## src/rtl/fan_timer_value_ctrl.sv

```systemverilog
// Fan/timer value controller: owns the countdown, converts seconds to BCD with a
// sequential shift-add-3 engine and drives fan/timer display digits. Option: DONE_BLINK_EN.
module fan_timer_value_ctrl #(
    parameter int FAN_LEVELS  = 4,
    parameter int FAN_W       = 2,
    parameter int PRESET_STEP = 5,
    parameter int NUM_PRESETS = 3,
    parameter int SEL_W       = 2,
    parameter int CNT_W       = 8
) (
    input  logic             i_clk,
    input  logic             i_reset,
    input  logic             i_tick,
    input  logic [FAN_W-1:0] i_fanState,
    input  logic [SEL_W-1:0] i_timerSel,
    input  logic             i_start,
    input  logic             i_cancel,
    output logic [3:0]       o_1000_value,
    output logic [3:0]       o_100_value,
    output logic [3:0]       o_10_value,
    output logic [3:0]       o_1_value,
    output logic             o_FANOnOff,
    output logic             o_TIMEROnOff,
    output logic             o_done
);

    localparam int SR_W = 12 + CNT_W;
    localparam int IT_W = $clog2(CNT_W + 1);

    typedef enum logic [1:0] {IDLE, RUN, DONE} state_t;

    function automatic logic [SEL_W-1:0] clampSel(input logic [SEL_W-1:0] sel);
        if (32'(sel) > NUM_PRESETS) return SEL_W'(NUM_PRESETS);
        return sel;
    endfunction

    function automatic logic [FAN_W-1:0] clampFan(input logic [FAN_W-1:0] lvl);
        if (32'(lvl) > FAN_LEVELS - 1) return FAN_W'(FAN_LEVELS - 1);
        return lvl;
    endfunction

    function automatic logic over999(input logic [CNT_W-1:0] v);
        return 32'(v) > 32'd999;
    endfunction

    function automatic logic [SR_W-1:0] bcdStep(input logic [SR_W-1:0] sr);
        logic [SR_W-1:0] t;
        t = sr;
        for (int d = 0; d < 3; d++) begin
            if (t[CNT_W + 4*d +: 4] >= 4'd5) t[CNT_W + 4*d +: 4] = t[CNT_W + 4*d +: 4] + 4'd3;
        end
        return t << 1;
    endfunction

    state_t             state, stateNext;
    logic [SEL_W-1:0]   selClamped_p0;
    logic [CNT_W-1:0]   preset_p0;
    logic [FAN_W-1:0]   fanLevel_p0;
    logic [FAN_W-1:0]   fanPrev_p1;
    logic [CNT_W-1:0]   r_remain, remainNext;
    logic               r_fanKill, fanKillNext;
    logic               startOk, doneEntry, fanChanged;

    logic               convBusy, convSat;
    logic [IT_W-1:0]    bitCnt;
    logic [SR_W-1:0]    convSr, convStep_p1;
    logic [3:0]         hundQ, tensQ, onesQ;

`ifdef DONE_BLINK_EN
    logic [1:0]         blinkCnt;
    logic               blank;
`endif

    // Stage p0: input clamping and next-state decode
    always_comb begin
        selClamped_p0 = clampSel(i_timerSel);
        preset_p0     = CNT_W'(32'(selClamped_p0) * PRESET_STEP);
        fanLevel_p0   = clampFan(i_fanState);
        fanChanged    = (i_fanState != fanPrev_p1);
    end

    always_comb begin
        stateNext  = state;
        remainNext = r_remain;
        startOk    = 1'b0;
        doneEntry  = 1'b0;
        case (state)
            IDLE: begin
                remainNext = preset_p0;
                if (i_start && selClamped_p0 != '0) begin
                    startOk   = 1'b1;
                    stateNext = RUN;
                end
            end
            RUN: begin
                // cancel outranks a same-cycle tick
                if (i_cancel) begin
                    stateNext = IDLE;
                end else if (i_tick) begin
                    if (r_remain <= CNT_W'(1)) begin
                        remainNext = '0;
                        stateNext  = DONE;
                        doneEntry  = 1'b1;
                    end else begin
                        remainNext = r_remain - CNT_W'(1);
                    end
                end
            end
            DONE: begin
`ifdef DONE_BLINK_EN
                if (i_cancel) begin
                    stateNext = IDLE;
                end else if (i_start && selClamped_p0 != '0) begin
                    startOk    = 1'b1;
                    stateNext  = RUN;
                    remainNext = preset_p0;
                end else if (i_tick && blinkCnt == 2'd2) begin
                    stateNext = IDLE;
                end
`else
                stateNext = IDLE;
`endif
            end
            default: stateNext = IDLE;
        endcase
    end

    always_comb begin
        fanKillNext = r_fanKill;
        if (fanChanged || startOk) fanKillNext = 1'b0;
        if (doneEntry) fanKillNext = 1'b1;
    end

    // Stage p1: control and fan output registers
    always_ff @(posedge i_clk or posedge i_reset) begin
        if (i_reset) begin
            state        <= IDLE;
            r_remain     <= '0;
            r_fanKill    <= 1'b0;
            fanPrev_p1   <= '0;
            o_1000_value <= 4'd0;
            o_FANOnOff   <= 1'b0;
            o_done       <= 1'b0;
        end else begin
            state        <= stateNext;
            r_remain     <= remainNext;
            r_fanKill    <= fanKillNext;
            fanPrev_p1   <= i_fanState;
            o_1000_value <= 4'(fanLevel_p0);
            o_FANOnOff   <= (fanLevel_p0 != '0) && !fanKillNext;
            o_done       <= doneEntry;
        end
    end

`ifdef DONE_BLINK_EN
    always_ff @(posedge i_clk or posedge i_reset) begin
        if (i_reset) begin
            blinkCnt <= 2'd0;
            blank    <= 1'b0;
        end else if (doneEntry) begin
            blinkCnt <= 2'd0;
            blank    <= 1'b0;
        end else if (state == DONE && i_tick && !i_cancel && !startOk) begin
            blinkCnt <= blinkCnt + 2'd1;
            blank    <= ~blank;
        end
    end
`endif

    assign o_TIMEROnOff = (state == RUN);
    assign convStep_p1  = bcdStep(convSr);

    // Converter: snapshot when idle, CNT_W iterations, atomic publish on the last one
    always_ff @(posedge i_clk or posedge i_reset) begin
        if (i_reset) begin
            convBusy <= 1'b0;
            convSat  <= 1'b0;
            convSr   <= '0;
            bitCnt   <= '0;
            hundQ    <= 4'd0;
            tensQ    <= 4'd0;
            onesQ    <= 4'd0;
        end else if (!convBusy) begin
            convSr   <= {12'd0, r_remain};
            convSat  <= over999(r_remain);
            bitCnt   <= '0;
            convBusy <= 1'b1;
        end else begin
            convSr <= convStep_p1;
            bitCnt <= bitCnt + IT_W'(1);
            if (bitCnt == IT_W'(CNT_W - 1)) begin
                convBusy <= 1'b0;
                if (convSat) begin
                    hundQ <= 4'd9;
                    tensQ <= 4'd9;
                    onesQ <= 4'd9;
                end else begin
                    hundQ <= convStep_p1[SR_W-1 -: 4];
                    tensQ <= convStep_p1[SR_W-5 -: 4];
                    onesQ <= convStep_p1[SR_W-9 -: 4];
                end
            end
        end
    end

    always_comb begin
        o_100_value = hundQ;
        o_10_value  = tensQ;
        o_1_value   = onesQ;
`ifdef DONE_BLINK_EN
        if (state == DONE) begin
            o_100_value = blank ? 4'hF : 4'h0;
            o_10_value  = blank ? 4'hF : 4'h0;
            o_1_value   = blank ? 4'hF : 4'h0;
        end
`endif
    end

endmodule

```

## config.mk

```make
export PLATFORM = asap7
export DESIGN_NAME = fan_timer_value_ctrl
export DESIGN_NICKNAME = d
export VERILOG_FILES = /design/src/rtl/fan_timer_value_ctrl.sv
export SDC_FILE = /design/constraint.sdc
export NUM_CORES = 1
export LEC_CHECK = 0
export BUFFER_PORTS_ARGS = -buffer_cell BUFx2_ASAP7_75t_R
export CAP_MARGIN = 20
export CORE_ASPECT_RATIO = 1.75
export CORE_MARGIN = 0.5
export CORE_UTILIZATION = 25
export CORNER = TC
export DETAILED_ROUTE_END_ITERATION = 8
export GPL_ROUTABILITY_DRIVEN = 1
export PLACE_DENSITY = 0.41
export RECOVER_POWER = 100
export SLEW_MARGIN = 10
export SYNTH_ARGS = -nofsm -noshare
export SYNTH_HDL_FRONTEND = slang
export SYNTH_SLANG_ARGS = --single-unit
```

## constraint.sdc

```tcl
# times in ps, capacitances in fF
create_clock -name i_clk -period 520 [get_ports i_clk]
set_input_delay 52 -clock i_clk [delete_from_list [all_inputs] [get_ports i_clk]]
set_output_delay 52 -clock i_clk [all_outputs]
set_load 5 [all_outputs]
```

==> results_dict.tcl, run 1 <==
set metrics [dict create \
    status "complete, but fails checks" \
    violations "capacitance limit, slew limit" \
    syn2layout_area_growth_pct 21.5 \
    worst_slew_pin_slew_ps 445 \
    layout-drive-gt1-share_pct 30.0 \
    placement.io_buffers 25 \
    power_density_cells_nw_per_um2 5440 \
    root_buffer "BUFx4" \
    chipHeight_um 17.0 \
    critPathLaunchType "flip-flop" \
    seq_total_area_yosys_pct 53.8 \
    router_iterations_before_antenna_repair 3 \
    crit_arrival_ps 369 \
    total_leakage_power_uw 0.0291 \
    timing_hold_violations_final 0 \
    synthesis.area_per_instance_sq_um 0.156 \
    detail_route.wl_per_cell_um 1.44 \
    list_of_most_frequent_post_synthesis_cells "DFFASRHQNx1 (52), INVx1 (35), AND2x2 (23)" \
    drt_drc_violations_left 0 \
    cp-startpoint "convBusy" \
    worst_clock_skew_ps 3.99 \
    grt_overflow 0 \
    cts_buffers 5 \
    yosys_register_bits 52 \
    yosys_most_used_dff "DFFASRHQNx1" \
    dr_wl_m4_um 19 \
    worst_hold_slack_ps 11.0 \
    number_of_global_route_vias_before_repair 2067 \
    kind_of_critical_path "flip-flop to flip-flop" \
    detailed_place_hpwl_um 456 \
    worst_ep_required_time_ps 561 \
    floorplan.initialDensity_pct 25.3 \
    wl_m3_um 356 \
    clock_tree.htree_level_count 2 \
    maxSlewHeadroom_pct -39.2 \
    routability_driven_placement_congestion_ratio 0.494 \
    vdd.ir_drop.worst_mv 1.35 \
    reg2reg_slack_ps 192 \
    grt_usage_pct 4.74 \
    cts_tree "built" \
    postCtsSetupBuffers 0 \
    final_net_count 321 \
    post-route-period-util_pct 63.0 \
    maxCapViolations 1 \
    syn-cell-area_sq_um 36.6 \
    clock_sinks 52 \
    worstReg2RegStart "convBusy" \
    crit-reg2reg-capture "o_100_value[2]" \
    grt_pass1_wl_mm 1.01 \
    grt_start_max_net_pins 53 \
    yosysUniqueCellTypes 30 \
    worstPathMaxFanout 14 \
    critPathCapture "o_100_value[2]" \
    worst-r2r-cell-count 5 \
    drt-vias-per-instance 4.90 \
    drtIter0Drc 52 \
    wl_m2_um 226 \
    achievable-frequency_ghz 3.05 \
    grt_setup_unrepaired "no" \
    clock_latency_ps 59 \
    setup_viol_count_final 0 \
    fp.dieW_um 10.1 \
    report.final.slew_viol_count 53 \
    route.final.wire_length_um 619 \
    synth_top_area_share_pct 53.8 \
    worst_setup_hold_path_clk_slew_ps 30 \
    design.die.area_sq_um 173 \
    antenna-diode-count 0 \
    post-synth-top-count-cell "DFFASRHQNx1" \
    max_buffers_root_to_sink 2 \
    boundaryPins 28 \
    core.rowCount 59 \
    core_area_sq_um 145 \
    synth_async_sr_flop_share_pct 100 \
    via_count 2114 \
    hold_path.class "input port to flip-flop" \
    ys_warn_count 1 \
    syn-instance-count 234 \
    synth_top_area_cell "DFFASRHQNx1" \
    postRouteAntennaNets 0 \
    netlist_top_cells_area "DFFASRHQNx1 (54%), AND2x2 (5.5%), OA21x2 (5.0%), NAND2x1 (4.8%), INVx1 (4.2%)" \
    critPathCaptureType "flip-flop" \
    final.setup.tns_ps 0 \
    final.min_clock_period_ps 328 \
]
==> placed cells by master, fill, tap and decap left out, types with 6 or more instances in the layout <==
master and count:
NOR2x1 12, OA21x2 18, DFFASRHQNx1 52, NAND2x1 20
AND2x2 23, AOI21x1 12, INVx1 35, AND4x1 6
XNOR2x2 6, BUFx2 28, AO21x1 10, TIEHIx1 52
==> flip-flops by register name (all words and copies together) (netlist names) <==
name / cells
o_done: 1
state: 2
bitCnt: 4
o_1_value: 4
o_100_value: 4
r_remain: 8
o_1000_value: 2
convBusy: 1
o_FANOnOff: 1
r_fanKill: 1
o_10_value: 4
convSr: 20
==> critical path, stage by stage, from the launching register on <==
cell and delay, ps:
DFFASRHQNx1 121, NOR3x1 21, BUFx2 51, INVx1 56, AND2x2 39, AOI21x1 12
==> layout make-up <==
cell class / count / area [sq um]
sequential: 52 / 19.7
tie: 54 / 2.36
multi-input combinational: 136 / 14.5
clock buffer: 6 / 0.714
tap: 118 / 3.44
timing repair buffer: 28 / 2.04
inverter: 35 / 1.53
fill: 706 / 100
clock inverter: 2 / 0.160
==> routing by layer <==
metal / vias to the layer above / GRT usage, % / part of all wire [%]
M7: - / 0 / 0
M6: 0 / 0 / 0
M5: 0 / 1.69 / 2.7
M4: 15 / 1.04 / 3.1
M3: 54 / 10.8 / 58
M2: 1195 / 9.27 / 37
M1: 850 / - / -
==> through the flow <==
step | total power [uW] | cells | utilization, % | area (sq um) | worst slack, ps
global placement | 180 | 421 | 30.1 | 43.5 | 211
detailed placement | 179 | 421 | 30.1 | 43.5 | 208
finish | 242 | 431 | 30.8 | 44.5 | 192
floorplan | 166 | 286 | - | 38.9 | 278
global route | 252 | 431 | 30.8 | 44.5 | 176
CTS | 246 | 431 | 30.8 | 44.5 | 209
==> logic make-up after synthesis <==
family | after synthesis | synth area share (%)
compound gates | 53 | 16.0
xor+xnor | 9 | 3.94
buf+inv | 44 | 6.25
flops | 52 | 53.8
other cells | 2 | 0.239
simple gates | 74 | 19.7
==> worst min path at each step <==
stage,start,end,slack (ps),cells after the start
after floorplan,i_fanState[0],o_1000_value[0],42,0
after global placement,convSr[6],convSr[7],54,1
after detailed placement,convSr[6],convSr[7],55,1
after CTS,i_fanState[0],o_1000_value[0],9,2
after global routing,i_fanState[1],o_1000_value[1],7,2
final,i_fanState[0],o_1000_value[0],11,2
==> power breakdown <==
part / internal (uW) / switching [uW]
registers: 96.3 / 9.60
logic: 32.1 / 37.7
clock network: 27.3 / 38.8
total: 156 / 86.1
==> what timing repair did <==
item / in CTS / in global routing
hold buffers: 2 / 0
resized for setup: 0 / 0
endpoints found under the hold margin: 2 / 0
Power figures use the tool's default switching activity.
==> inputs of run 2 (changes only) <==
==> constraint.sdc (replaced) <==
# times in ps, capacitances in fF
create_clock -name i_clk -period 320 [get_ports i_clk]
set_input_delay 32 -clock i_clk [delete_from_list [all_inputs] [get_ports i_clk]]
set_output_delay 32 -clock i_clk [all_outputs]
set_load 5 [all_outputs]
==> run 2 against run 1 <==
The flow now finishes without violations. Flip-flop and latch count did not move. Core utilization rose by 0.49 points. Worst hold slack got worse by 1.6 ps. Count of clock-buffer cells in the layout rose by 1. Power rose by 65%. Critical path type unchanged.
==> results_dict.tcl, run 2 (same netlist as run 1, synthesis figures left out) <==
set metrics [dict create \
    critPathLaunchType "flip-flop" \
    grt_setup_unrepaired "no" \
    grt_usage_pct 4.81 \
    max_flop_register "convSr" \
    fin_cells 440 \
    vdd.ir_drop.worst_mv 2.55 \
    cts_tree "built" \
    core.rowCount 59 \
    worst_ep_required_time_ps 378 \
    crit_arrival_ps 320 \
    clock_latency_ps 59 \
    critical_path.cell_chain "AND4x1 -> AND4x1 -> NOR3x2 -> AO222x2" \
    slowest_stage "DFFASRHQNx1" \
    route.final.wire_length_um 619 \
    routability_driven_placement_congestion_ratio 0.506 \
    detail_route.wl_per_cell_um 1.41 \
    dr_wl_m4_um 26 \
    worst_slew_pin_slew_ps 270 \
    fp.dieW_um 10.1 \
    syn2layout_area_growth_pct 23.4 \
    worst_clock_skew_ps 4.30 \
    multiInputGateArea_sq_um 14.5 \
    critPathCaptureType "flip-flop" \
    status "completed" \
    floorplan.initialDensity_pct 25.3 \
    kind_of_critical_path "flip-flop to flip-flop" \
    final_net_count 330 \
    grt_overflow 0 \
    boundaryPins 28 \
    max_buffers_root_to_sink 2 \
    critPathMaxStageDelay_ps 90 \
    placement.io_buffers 25 \
    clock_tree.htree_level_count 2 \
    postRouteAntennaNets 0 \
    maxCapViolations 0 \
    antenna-diode-count 0 \
    nFillCells 727 \
    achievable-frequency_ghz 3.81 \
    top_regs "convSr (20), r_remain (8)" \
    cts_buffers 5 \
    report.final.slew_viol_count 0 \
    router_iterations_before_antenna_repair 4 \
    post_dp_cell_area_sq_um 43.8 \
    maxSlewHeadroom_pct 15.7 \
    postCtsSetupBuffers 0 \
    timing_hold_violations_final 0 \
    via_count 2178 \
    setup_viol_count_final 0 \
    mostFrequentLayoutCells "DFFASRHQNx1 (52), TIEHIx1 (52), BUFx2 (37), INVx1 (35), AND2x2 (23)" \
    hold_path.class "input port to flip-flop" \
    final.setup.tns_ps 0 \
    grt_start_max_net_pins 33 \
    layout-drive-gt1-share_pct 32.0 \
    fin_area_sq_um 45.2 \
    drt-vias-per-instance 4.95 \
    detailed_place_hpwl_um 472 \
    final.min_clock_period_ps 262 \
    total_leakage_power_uw 0.0299 \
    core_area_sq_um 145 \
    design.die.area_sq_um 173 \
    critPathMostFrequentCell "AND4x1" \
    post_placement_cell_count 424 \
    number_of_global_route_vias_before_repair 2175 \
    grt_pass1_wl_mm 1.04 \
    clock_sinks 52 \
    chipHeight_um 17.0 \
    drtIter0Drc 64 \
    root_buffer "BUFx4" \
    max_ffs_per_register 20 \
    final-seq-area_sq_um 19.7 \
    worst_setup_hold_path_clk_slew_ps 28 \
    post-route-period-util_pct 82.0 \
    drt_drc_violations_left 0 \
    wl_m2_um 219 \
    power_density_cells_nw_per_um2 8830 \
    wl_m3_um 353 \
    worstPathMaxFanout 7 \
]
-- run 2: path summary, 6_finish.rpt --
check	start	end	slack, ps	depth (start not counted)
worst max-delay path	r_remain[4]	r_remain[1]	58	4
worst max register to register	r_remain[4]	r_remain[1]	58	4
worst min-delay path	i_fanState[0]	o_1000_value[0]	9	3
worst min register to register	convSr[6]	convSr[7]	49	1
max in group asynchronous	i_reset	bitCnt[3]	139	3
min in group asynchronous	i_reset	convSr[11]	38	2
-- run 2: layout make-up --
cell class                      count  area share (%)
Inverter                           35            3.39
Sequential cell                    52            43.6
Timing Repair Buffer               37            5.97
Multi-Input combinational cell    136            32.1
Clock buffer                        7            1.90
Clock inverter                      1           0.161
Tap cell                          118            7.62
Tie cell                           54            5.23
-- run 2: stage by stage --
step	utilization, %	worst slack, ps	hold WS [ps]	total power, uW
floorplan	-	77.8	21.6	270
global placement	30.3	68.4	41.7	292
detailed placement	30.3	67.5	41.7	292
CTS	31.4	66.7	1.53	406
global route	31.3	48.7	6.56	417
finish	31.3	57.7	9.38	399
-- run 2: layer usage --
metal  GRT usage (%)  part of all wire (%)
M7                 0                     0
M6                 0                     0
M5              1.74                   2.9
M4              1.16                   4.2
M3              11.1                    57
M2              9.18                    35
-- run 2: report_power, final --
group	switching (uW)	leakage [uW]	internal, uW
clock network	60.4	0.00115	50.6
registers	15.6	0.00810	156
logic	61.9	0.0207	53.9
total	138	0.0299	261
-- run 2: critical path, delay by kind of cell (launching register included) --
kind,cells,cell delay (ps)
flops,1,90
simple gates,3,123
compound gates,1,46
-- run 2: what timing repair did --
action                                 4_1_cts  5_1_grt
hold buffers                                 8        0
endpoints found under the hold margin        7        0
gates resized for setup                      0        0
==> inputs of run 3 (changes only) <==
==> constraint.sdc (replaced) <==
# times in ps, capacitances in fF
create_clock -name i_clk -period 270 [get_ports i_clk]
set_input_delay 27 -clock i_clk [delete_from_list [all_inputs] [get_ports i_clk]]
set_output_delay 27 -clock i_clk [all_outputs]
set_load 5 [all_outputs]
==> run 3 against run 2 <==
Wire length decreased by 2.3%. Global-route usage about the same. Sequential share of layout area decreased by 0.27 points. Die area unchanged. Worst hold slack got worse by 4.2 ps. First-iteration DRC count decreased by 72%. Fmax increased by 3.5%. Sequential power increased by 17%. Via count increased by 2.4%. Flip-flop and latch count unchanged. Count of clock-buffer cells in the layout unchanged.
==> results_dict.tcl, run 3 (same netlist as run 1, synthesis figures left out) <==
set metrics [dict create \
    root_buffer "BUFx4" \
    cts_tree "built" \
    timing_hold_violations_final 0 \
    design.die.area_sq_um 173 \
    post-route-period-util_pct 93.9 \
    wl_m2_um 211 \
    final.min_clock_period_ps 253 \
    achievable-frequency_ghz 3.94 \
    core_area_sq_um 145 \
    setup_viol_count_final 0 \
    worstReg2RegStart "r_remain[1]" \
    syn2layout_area_growth_pct 24.2 \
    crit_arrival_ps 309 \
    worstPathMaxFanout 6 \
    final_net_count 334 \
    layout-drive-gt1-share_pct 33.1 \
    mostFrequentLayoutCells "DFFASRHQNx1 (52), TIEHIx1 (52), BUFx2 (39), INVx1 (34), AND2x2 (23)" \
    wl_m3_um 355 \
    max_buffers_root_to_sink 2 \
    router_iterations_before_antenna_repair 2 \
    final-seq-area_sq_um 19.7 \
    core.rowCount 59 \
    finalCoreUtilization_pct 31.5 \
    reg2reg_slack_ps 17 \
    maxCapViolations 0 \
    worst_clock_skew_ps 3.47 \
    cts_repair_resize_count 0 \
    final.setup.tns_ps 0 \
    worst-r2r-cell-count 4 \
    critPathMostFrequentCell "AND4x1" \
    max_ffs_per_register 20 \
    critPathLaunchType "flip-flop" \
    power_density_cells_nw_per_um2 10300 \
    route.final.wire_length_um 605 \
    worst_slew_pin_slew_ps 239 \
    status "completed" \
    chipHeight_um 17.0 \
    total_leakage_power_uw 0.0304 \
    worstHoldStart "i_fanState[0]" \
    holdBufCountCts 9 \
    critPathCaptureType "flip-flop" \
    report.power.total_uw 469 \
    multiInputGateArea_sq_um 14.5 \
    maxSlewHeadroom_pct 25.4 \
    top_regs "convSr (20), r_remain (8)" \
    clock_tree.htree_level_count 2 \
    boundaryPins 28 \
    placement.io_buffers 25 \
    routability_driven_placement_congestion_ratio 0.506 \
    dp_worst_setup_slack_ps 24.4 \
    critPathMaxStageDelay_ps 78 \
    via_count 2231 \
    critical_path.cell_chain "AND4x1 -> AND4x1 -> NOR3x2 -> AO222x2" \
    report.final.slew_viol_count 0 \
    grt_pass1_wl_mm 1.03 \
    postRouteAntennaNets 0 \
    crit-reg2reg-capture "r_remain[2]" \
    max_flop_register "convSr" \
    number_of_global_route_vias_before_repair 2218 \
    antenna-diode-count 0 \
    kind_of_critical_path "flip-flop to flip-flop" \
    drt_drc_violations_left 0 \
    hold_path.class "input port to flip-flop" \
    drt-vias-per-instance 5.02 \
    grt_start_max_net_pins 53 \
    clock_sinks 52 \
    minimum_setup_slack_in_the_final_design_ps 16.5 \
    clock_latency_ps 58 \
    grt_usage_pct 4.81 \
    worst_hold_slack_ps 5.13 \
    detail_route.wl_per_cell_um 1.36 \
    postCtsSetupBuffers 0 \
    worst_ep_required_time_ps 326 \
    drtIter0Drc 18 \
    dr_wl_m4_um 22 \
    worstHoldPathCells 3 \
    worst_setup_hold_path_clk_slew_ps 27 \
    grt_setup_unrepaired "no" \
    grt_overflow 0 \
    cts_buffers 5 \
    nFillCells 708 \
    timing.hold.worst_endpoint "o_1000_value[0]" \
    floorplan.initialDensity_pct 25.3 \
    fp.dieW_um 10.1 \
    detailed_place_hpwl_um 448 \
    slowest_stage "DFFASRHQNx1" \
    vdd.ir_drop.worst_mv 2.53 \
]
-- run 3: worst max path at each step --
stage / depth (start not counted) / slack, ps / to / from
after global routing: 4 / 7 / r_remain[2] / r_remain[1]
final: 4 / 17 / r_remain[2] / r_remain[1]
after global placement: 5 / 29 / o_1_value[1] / bitCnt[1]
after CTS: 5 / 24 / o_100_value[3] / bitCnt[1]
after detailed placement: 5 / 24 / o_100_value[3] / bitCnt[1]
after floorplan: 6 / 28 / o_100_value[1] / bitCnt[0]
-- run 3: where the power goes --
part / leakage [uW] / switching, uW / total (uW) / internal, uW
clock: 0.00105 / 70.9 / 125 / 54.4
sequential: 0.00810 / 16.6 / 202 / 185
combinational: 0.0213 / 75.8 / 142 / 65.8
-- run 3: final cells by class --
cell class,count,area share (%)
timing repair buffer,41,6.67
tie,54,5.20
multi-input combinational,136,31.9
clock inverter,1,0.160
tap,118,7.57
sequential,52,43.4
inverter,35,3.40
clock buffer,7,1.73
-- run 3: worst max-delay path, delay by kind of cell (launching register included) --
family	cells	cell delay [ps]
AO/OA/AOI/OAI	1	47
flip-flops	1	78
AND/OR/NAND/NOR	3	124
-- run 3: through the flow --
stage | area, sq um | cells
after floorplan | 38.9 | 286
after CTS | 45.6 | 444
after detailed placement | 44.1 | 427
after global placement | 44.1 | 427
final | 45.5 | 444
after global routing | 45.5 | 444
-- run 3: metal layers --
| metal | GRT usage (%) | vias up | share of wire (%) |
|---|---|---|---|
| M7 | 0 | - | 0 |
| M6 | 0 | 0 | 0 |
| M5 | 1.50 | 0 | 2.5 |
| M4 | 1.19 | 16 | 3.6 |
| M3 | 11.2 | 64 | 59 |
| M2 | 9.29 | 1275 | 35 |
| M1 | - | 876 | - |
